### config.mk
export PLATFORM = asap7
export DESIGN_NAME = alu_share_arbiter
export DESIGN_NICKNAME = d
export VERILOG_FILES = /design/src/rtl/alu_share_arbiter.sv
export SDC_FILE = /design/constraint.sdc
export NUM_CORES = 1
export LEC_CHECK = 0
export BUFFER_PORTS_ARGS = -buffer_cell BUFx3_ASAP7_75t_R
export CORE_MARGIN = 1.2
export CORE_UTILIZATION = 35
export CORNER = TC
export DETAILED_ROUTE_END_ITERATION = 8
export GPL_TIMING_DRIVEN = 0
export PLACE_DENSITY = 0.6
export SYNTH_ARGS = -nofsm -noshare
export SYNTH_HDL_FRONTEND = slang
export SYNTH_SLANG_ARGS = --single-unit
### constraint.sdc
# times in ps, capacitances in fF
create_clock -name clk -period 320 [get_ports clk]
set_input_delay 48 -clock clk [delete_from_list [all_inputs] [get_ports clk]]
set_output_delay 48 -clock clk [all_outputs]
set_load 1 [all_outputs]
### src/rtl/alu_share_arbiter.sv
// alu_share_arbiter: round-robin share of one ALU; ports: req_* valid/ready/op/a/b per requester, alu_* registered ALU drive and result, rsp_* one-hot valid/ready with shared data/zero/err
module alu_share_arbiter #(
  parameter int NUM_REQ    = 2,
  parameter int DATA_WIDTH = 32,
  parameter int IDX_W      = 3
) (
  input  logic                          clk,
  input  logic                          reset,
  input  logic [NUM_REQ-1:0]            req_valid,
  output logic [NUM_REQ-1:0]            req_ready,
  input  logic [3*NUM_REQ-1:0]          req_op,
  input  logic [DATA_WIDTH*NUM_REQ-1:0] req_a,
  input  logic [DATA_WIDTH*NUM_REQ-1:0] req_b,
  output logic [2:0]                    alu_operation,
  output logic [DATA_WIDTH-1:0]         alu_a,
  output logic [DATA_WIDTH-1:0]         alu_b,
  input  logic [DATA_WIDTH-1:0]         alu_result,
  input  logic                          alu_zero,
  output logic [NUM_REQ-1:0]            rsp_valid,
  input  logic [NUM_REQ-1:0]            rsp_ready,
  output logic [DATA_WIDTH-1:0]         rsp_data,
  output logic                          rsp_zero,
  output logic                          rsp_err
);
  typedef enum logic [1:0] {IDLE, EXEC, RESP} state_t;
  state_t state, state_n;
  logic [IDX_W-1:0] rr_ptr, gnt, gnt_q, hi, lo;
  logic hi_any, any, req_hs, rsp_hs, legal;
  logic [2:0] sel_op, op_q;
  logic [DATA_WIDTH-1:0] sel_a, sel_b, a_q, b_q, data_q;
  logic zero_q, err_q;
  always_comb begin
    hi = '0;
    lo = '0;
    hi_any = 1'b0;
    any = 1'b0;
    sel_op = '0;
    sel_a = '0;
    sel_b = '0;
    for (int i = NUM_REQ - 1; i >= 0; i--) begin
      if (req_valid[i]) begin
        lo = IDX_W'(i);
        any = 1'b1;
        if (IDX_W'(i) >= rr_ptr) begin
          hi = IDX_W'(i);
          hi_any = 1'b1;
        end
      end
    end
    gnt = hi_any ? hi : lo;
    for (int i = 0; i < NUM_REQ; i++) begin
      if (gnt == IDX_W'(i)) begin
        sel_op = req_op[3*i +: 3];
        sel_a = req_a[DATA_WIDTH*i +: DATA_WIDTH];
        sel_b = req_b[DATA_WIDTH*i +: DATA_WIDTH];
      end
    end
  end
  assign req_ready = (state == IDLE && any && !reset) ? NUM_REQ'(1) << gnt : '0;
  assign rsp_valid = (state == RESP && !reset) ? NUM_REQ'(1) << gnt_q : '0;
  assign req_hs = |(req_ready & req_valid);
  assign rsp_hs = |(rsp_valid & rsp_ready);
  assign legal = sel_op <= 3'd4;
  always_comb begin
    state_n = state;
    if (state == IDLE && req_hs) state_n = legal ? EXEC : RESP;
    else if (state == EXEC) state_n = RESP;
    else if (state == RESP && rsp_hs) state_n = IDLE;
  end
  always_ff @(posedge clk) begin
    if (reset) begin
      state <= IDLE;
      rr_ptr <= '0;
      gnt_q <= '0;
      op_q <= 3'b111;
      a_q <= '0;
      b_q <= '0;
      data_q <= '0;
      zero_q <= 1'b0;
      err_q <= 1'b0;
    end else begin
      state <= state_n;
      if (req_hs) begin
        gnt_q <= gnt;
        if (legal) begin
          op_q <= sel_op;
          a_q <= sel_a;
          b_q <= sel_b;
        end else begin
          data_q <= '0;
          zero_q <= 1'b0;
          err_q <= 1'b1;
        end
      end
      if (state == EXEC) begin
        data_q <= alu_result;
        zero_q <= alu_zero;
        err_q <= 1'b0;
      end
      if (rsp_hs) rr_ptr <= (gnt_q == IDX_W'(NUM_REQ - 1)) ? '0 : gnt_q + 1'b1;
    end
  end
  assign alu_operation = op_q;
  assign alu_a = a_q;
  assign alu_b = b_q;
  assign rsp_data = data_q;
  assign rsp_zero = zero_q;
  assign rsp_err = err_q;
endmodule

Word level (Yosys, flattened, before mapping) --
Cells that the tools add are included. W data, S select, Z words.
Word-level totals: register bits 109, bits in latches 0, RAM bits 0, ROM bits 0, word-level logic and storage cells 71, memories kept 0
Operators by class: $add $sub $neg 1, multiply operators 0, divide/modulo/power cells 0, magnitude comparators 3, equal/unequal tests 5, shift operators 2, muxes and demuxes 32, bitwise gates (word level) 3, reductions and logical operators 16
Operators by type and width (number):
- $mux W32 | 7
- $mux W3 | 7
- $mux W1 | 12
- $mux W2 | 6
- $eq A3 B1 Y1 const B | 2
- $ge A1 B3 Y1 const A | 2
- $reduce_and A2 Y1 | 3
- $reduce_or A2 Y1 | 3
- $shl A1 B3 Y2 const A | 2
- $logic_and A1 B1 Y1 | 5
- $and A2 B2 Y2 | 2
- $add A3 B1 Y3 const B | 1
- $le A3 B3 Y1 const B | 1
- $logic_not A3 Y1 | 1
- $reduce_bool A3 Y1 | 1
- $eq A2 B1 Y1 const B | 1
- $eq A2 B2 Y1 const B | 1
- $logic_not A2 Y1 | 1
- $ne A2 B1 Y1 const B | 1
- $reduce_bool A2 Y1 | 1
- $logic_not A1 Y1 | 1
- $not A1 Y1 | 1

Logic depth before layout (Yosys ltp) --
Gate-level depths: netlist (run 1).
depth in word-level cells 13, mapped depth 7, gate-level depth less buffers 4

Least setup slack after synthesis (run 1) --
OpenSTA, ideal clock, no wires.
path type register to register, start point reg rr_ptr[0], end point reg a_q[22], in the netlist alu_a[22], library setup time 20.0 ps, arrival time 231.7 ps, data required time 300.0 ps, slack 68.3 ps, stages on the path, launching flop included 7, buffers on the path 2, path through DFFHQNx1 -> NAND2x1 -> AOI21x1 -> BUFx2 -> BUFx2 -> OA31x2 -> AO21x1
Between the ends: longest elaborated chain between the ends 11, elaborated cells between the ends (all ways) 23, those cells by class 3 x order compare; 1 x eq/ne; 1 x shift; 14 x mux; 1 x bitwise; 3 x reduce/logical
RTL lines:
- from (decl) | line 27 | logic [IDX_W-1:0] rr_ptr, gnt, gnt_q, hi, lo;
- from (signal assigned) | line 100 | if (rsp_hs) rr_ptr <= (gnt_q == IDX_W'(NUM_REQ - 1)) ? '0 : gnt_q + 1'b1;
- $ge A1 B3 Y1 | line 44 | if (IDX_W'(i) >= rr_ptr) begin
- $mux W1 | line 44
- $mux W1 | line 41 | if (req_valid[i]) begin
- $mux W3 / $mux W1 (equally long branches) | line 44
- $mux W3 / $mux W1 (equally long branches) | line 41
- $mux W3 * | line 50 | gnt = hi_any ? hi : lo;
- $logic_not A3 Y1 / $shl A1 B3 Y2 (equally long branches) | line 52, 59
- $mux W3 / $mux W2 (equally long branches) | line 52, 59
- $mux W3 / $and A2 B2 Y2 (equally long branches) | line 52, 61
- $le A3 B3 Y1 / $reduce_or A2 Y1 (equally long branches) | line 63, 61
- $reduce_and A2 Y1 (no source line)
- to (signal assigned) | line 87 | a_q <= sel_a;
- to (decl) | line 30 | logic [DATA_WIDTH-1:0] sel_a, sel_b, a_q, b_q, data_q;
Every way passes the cells marked *; elsewhere a longest branch is shown, timed or not. A chain may end at the register's enable or synchronous reset.

Final worst setup path (run 1) --
start point reg state[1], end point out req_ready[1]
Between the ends: longest elaborated chain between the ends 4
RTL lines:
- from (decl) | line 26 | state_t state, state_n;
- from (signal assigned) | line 82 | state <= state_n;
- $logic_not A2 Y1 | line 59 | assign req_ready = (state == IDLE && any && !reset) ? NUM_REQ'(1) << gnt : '0;
- $logic_and A1 B1 Y1 (2 in series) | line 59
- $mux W2 | line 59
- to (decl) | line 10 | output logic [NUM_REQ-1:0] req_ready,
Every way passes these cells.

==> results of run 1 <==
==> timing repair <==
item / in CTS / in global routing
setup buffers: 1 / 0
hold endpoints to repair: 33 / 0
hold buffers: 33 / 0
gates resized for setup: 0 / 1
setup endpoints to repair: 1 / 1
==> worst max path at each step <==
| stage | from | end | slack (ps) |
|---|---|---|---|
| 2_1_floorplan | rr_ptr[0] | alu_a[22] | 68 |
| 3_3_place_gp | reset | rsp_valid[1] | 23 |
| 3_5_place_dp | reset | rsp_valid[1] | 24 |
| 4_1_cts | rr_ptr[0] | req_ready[1] | 4 |
| 5_1_grt | rr_ptr[0] | req_ready[1] | 9 |
| 6_report | state[1] | req_ready[1] | 25 |
==> routing by layer <==
metal	GRT usage	wire, um
M7	0	0
M6	0	0
M5	0.04702	212
M4	0.04317	270
M3	0.1545	1049
M2	0.2019	1007
==> state kept, by name (all words and copies together), names as in the netlist <==
register,cells
gnt_q,1
alu_b,32
alu_a,32
rsp_data,32
state,2
rsp_err,1
alu_operation,3
rr_ptr,1
rsp_zero,1
==> layout make-up <==
type / count / share of cell area
inverter: 107 / 0.03888
buffer: 68 / 0.04851
clock buffer: 11 / 0.01216
sequential: 105 / 0.2528
tap: 116 / 0.02793
multi-input combinational: 405 / 0.3928
timing repair buffer: 309 / 0.2192
clock inverter: 5 / 0.007704
==> worst max-delay path, stage by stage (launching register included) <==
cell and delay, ps:
DFFHQNx1 55, BUFx3 28, AND4x2 49, AND2x2 26, BUFx3 17
==> placed cells by master, fill, tap and decap left out, drive strengths merged <==
cell type	synthesis	layout
AND2	7	7
OA33	1	1
AOI221	1	1
OR2	1	1
CKINVDC	0	2
AND4	2	2
AND5	2	2
INV	107	110
AOI21	1	1
AO32	33	33
AND3	4	4
NOR2	67	67
AOI211	1	1
DFFHQN	105	105
AO31	2	2
OAI21	2	2
OA21	72	72
BUF	69	388
OR3	4	4
OR4	2	2
NOR3	1	1
OA31	65	65
AO21	133	133
NAND2	4	4
==> cell families (layout without fill, tap and decap cells) <==
family                 Yosys count  in the layout  share of synthesized area
buffers and inverters          176            500                     0.1200
and+or+nand+nor                 94             94                    0.09622
DFF                            105            105                     0.3448
AOI/OAI and AO/OA              311            311                     0.4389
==> power breakdown <==
part / switching (mW) / internal, mW
Clock: 0.147 / 0.0981
Sequential: 0.0277 / 0.466
Combinational: 0.173 / 0.229
==> metrics by stage <==
stage                     std cells  hold slack (ps)  total power [mW]    util  instance area [sq um]
after floorplan                 686            54.96            0.7575       -                  88.79
after global placement         1077            66.94            0.9099  0.4675                  116.2
after detailed placement       1077            67.45            0.9103  0.4675                  116.2
after CTS                      1126            5.821             1.150  0.4869                  121.1
after global routing           1126            2.356             1.182  0.4872                  121.1
final                          1126            6.448             1.142  0.4872                  121.1
==> cells in the mapped netlist, types with 5 or more instances <==
master | number | area share
DFFHQNx1 | 105 | 0.34
INVx1 | 105 | 0.052
AO21x1 | 93 | 0.092
OA21x2 | 72 | 0.083
NOR2x1 | 67 | 0.066
OA31x2 | 65 | 0.16
BUFx2 | 54 | 0.044
AO21x2 | 40 | 0.046
AO32x1 | 33 | 0.043
BUFx6f | 9 | 0.015
AND2x2 | 7 | 0.0069
BUFx3 | 5 | 0.0049
==> results.cfg, run 1 <==
[detailed_routing]
drt-total-wl_um = 2539
vias_per_cell = 6.672
drc = 0
drtAntennaViolNets = 0
drt_iter0_drc = 201
firstDrtPassIters = 4
wl_per_cell_um = 2.255
via_count = 7513

[power]
leakagePower_nw = 117.4
power_density_nw_per_um2 = 9427
ir_worst_vdd_mv = 3.205

[final_layout]
nets = 1178
fillCellCount = 1352
drive_gt1_frac = 0.5792
antennaDiodeCount = 0
multi_input_area_sq_um = 47.57
ff_latch_area_sq_um = 30.62
syn_to_final_growth_pct = 36.40

[clock_tree]
cts_buffers = 9
clk_path_buf_depth = 2
clk_pin_slew_ps = 36
cts_tree = done
cts_root_buf = BUFx4
insertion_delay_ps = 70
htreeDepth = 3
cts.sinks = 105

[sta]
finalMaxSlewViolations = 0
setup_viol = 0
fin_ws_ps = 25.15
min_period_over_period = 0.9214
slew_headroom = 0.8065
period_needed_ps = 294.9
clock_skew_ps = 6.237
hold_viol = 0
fmax_mhz = 3392
rsz0062_at_grt = false
worst_slew_pin_slew_ps = 61.93
finalSetupTns_ps = 0

[setup_path]
critPathKind = reg -> out
timing.rr.start = rr_ptr[0]
cp.required_ps = 272
rr_worst_depth = 7
start_kind = register
cp-end-kind = output port
reg2reg_setup_slack_ps = 28
arrival_ps = 247
crit_path_max_fanout = 8
r2r_end = alu_operation[1]

[yosys]
synth_cell_types = 30
seq_area_frac_synth = 0.3448
synth_cells = 686
synthFlopType = DFFHQNx1
synth_seq_cells = 105
avgSynthCellArea_sq_um = 0.1294
syn_area_sq_um = 88.79
syn_nets = 859
synth_async_sr_flop_share = 0
synth_warnings = 1

[global_route]
gr-usage-all-layers = 0.08994
grt-ovfl-total = 0
grt_max_degree = 19
grt_pass1_vias = 7279
grt_pass1_wl_um = 3878

[floorplanning]
die_area_sq_um = 335.9
die_y_um = 18.33
rows = 58
die_w_um = 18.33
initial_core_util = 0.3571
ios = 278
coreArea_sq_um = 248.6

[placement]
place.gp.congestion = 0.5195
hpwl_um = 1992
portBuffers = 275
place_ws_ps = 23.75

[min_path]
hp-start = alu_result[23]
hold_path_end = rsp_data[23]
hold_depth = 3
hold_path.class = in -> reg

[run_status]
status = complete, no violations

[flow_run]
max_cap_viol_count = 0
Power figures use the tool's default switching activity.
==> inputs of run 2 (changes only) <==
==> constraint.sdc (replaced) <==
# times in ps, capacitances in fF
create_clock -name clk -period 310 [get_ports clk]
set_input_delay 46.5 -clock clk [delete_from_list [all_inputs] [get_ports clk]]
set_output_delay 46.5 -clock clk [all_outputs]
set_load 1 [all_outputs]
==> run 2 against run 1 <==
Power increased by 3.2%. Via count decreased by 0.25%. Critical path depth did not move. Design area is the same. Routed wire length hardly changed. Combinational power up 3%. Sequential share of layout area is the same. Critical endpoint unchanged. Largest power group unchanged. Highest routed layer unchanged.
==> results.cfg, run 2 (same netlist as run 1, synthesis figures left out) <==
[run_status]
status = complete, no violations

[sta]
hold_viol = 0
worst_slew_pin_slew_ps = 62.15
rsz0062_at_grt = false
fmax_mhz = 3407
whs_ps = 4.933
slew_headroom = 0.8058
period_needed_ps = 293.5
clock_skew_ps = 6.238
min_period_over_period = 0.9468
finalSetupTns_ps = 0
setup_viol = 0
finalMaxSlewViolations = 0

[final_layout]
ff_latch_area_sq_um = 30.62
drive_gt1_frac = 0.5792
layout_common_cells = BUFx3, INVx1, DFFHQNx1
syn_to_final_growth_pct = 36.40
multi_input_area_sq_um = 47.57
nets = 1178
antennaDiodeCount = 0
final_common_cell = BUFx3
fillCellCount = 1352

[detailed_routing]
drt-total-wl_um = 2540
drt_iter0_drc = 204
firstDrtPassIters = 4
via_count = 7494
wl_per_cell_um = 2.256
drtAntennaViolNets = 0
drc = 0
vias_per_cell = 6.655

[floorplanning]
die_w_um = 18.33
coreArea_sq_um = 248.6
die_y_um = 18.33
ios = 278
rows = 58
die_area_sq_um = 335.9
initial_core_util = 0.3571

[setup_path]
reg2reg_setup_slack_ps = 19
cp-end-kind = output port
arrival_ps = 247
r2r_end = alu_operation[1]
rr_worst_depth = 7
cp.required_ps = 264
critPathKind = reg -> out
timing.rr.start = rr_ptr[0]
start_kind = register
crit_path_max_fanout = 8

[clock_tree]
cts.sinks = 105
clk_pin_slew_ps = 36
htreeDepth = 3
clk_path_buf_depth = 2
insertion_delay_ps = 70
cts_tree = done
cts_root_buf = BUFx4
cts_buffers = 9

[global_route]
grt_max_degree = 19
gr-usage-all-layers = 0.08982
grt_pass1_vias = 7277
grt-ovfl-total = 0
grt_pass1_wl_um = 3877

[power]
leakagePower_nw = 117.4
power_density_nw_per_um2 = 9732
ir_worst_vdd_mv = 3.306

[min_path]
hold_path.class = in -> reg
hold_depth = 3
hp-start = alu_result[23]
hold_path_end = rsp_data[23]

[placement]
portBuffers = 275
place.gp.congestion = 0.5195
hpwl_um = 1992

[flow_run]
max_cap_viol_count = 0
[run 2: where the power goes]
group	switching [mW]	internal, mW
clock	0.152	0.101
sequential	0.0286	0.481
combinational	0.179	0.236
[run 2: worst max path at each step]
| stage | startpoint | end | slack, ps |
|---|---|---|---|
| 2_1_floorplan | rr_ptr[0] | alu_a[22] | 58 |
| 3_3_place_gp | reset | rsp_valid[1] | 16 |
| 3_5_place_dp | reset | rsp_valid[1] | 17 |
| 4_1_cts | rr_ptr[0] | req_ready[1] | 13 |
| 5_1_grt | rr_ptr[0] | req_ready[1] | 0.8 |
| 6_report | state[1] | req_ready[1] | 17 |
[run 2: what timing repair did]
action | CTS | global route
hold endpoints to repair | 33 | 0
hold buffers | 33 | 0
setup endpoints to repair | 1 | 0
gates resized for setup | 1 | 0
setup buffers | 1 | 0
[run 2: area by class of cell]
type	count	area share
Timing Repair Buffer	309	0.2192
Tap cell	116	0.02793
Inverter	107	0.03888
Sequential cell	105	0.2528
Clock buffer	11	0.01216
Clock inverter	5	0.007704
Buffer	68	0.04851
Multi-Input combinational cell	405	0.3928
[run 2: layer usage]
layer	vias up	global-route usage	wire [um]
M2	3870	0.2019	1013
M7	-	0	0
M1	2996	-	-
M6	0	0	0
M3	450	0.1539	1047
M5	0	0.04702	212
M4	178	0.04317	267
[run 2: critical path: stages, from the launching register on]
cell      delay, ps
DFFHQNx1         55
BUFx3            28
AND4x2           49
AND2x2           26
BUFx3            18
[run 2: metrics by stage]
| step | setup WS, ps | power [mW] | instance area, sq um | util | std cells |
|---|---|---|---|---|---|
| detailed placement | 16.75 | 0.9397 | 116.2 | 0.4675 | 1077 |
| global placement | 15.99 | 0.9392 | 116.2 | 0.4675 | 1077 |
| CTS | 12.59 | 1.187 | 121.1 | 0.4872 | 1126 |
| global route | 0.8302 | 1.220 | 121.1 | 0.4872 | 1126 |
| finish | 16.51 | 1.179 | 121.1 | 0.4872 | 1126 |
| floorplan | 58.30 | 0.7819 | 88.79 | - | 686 |
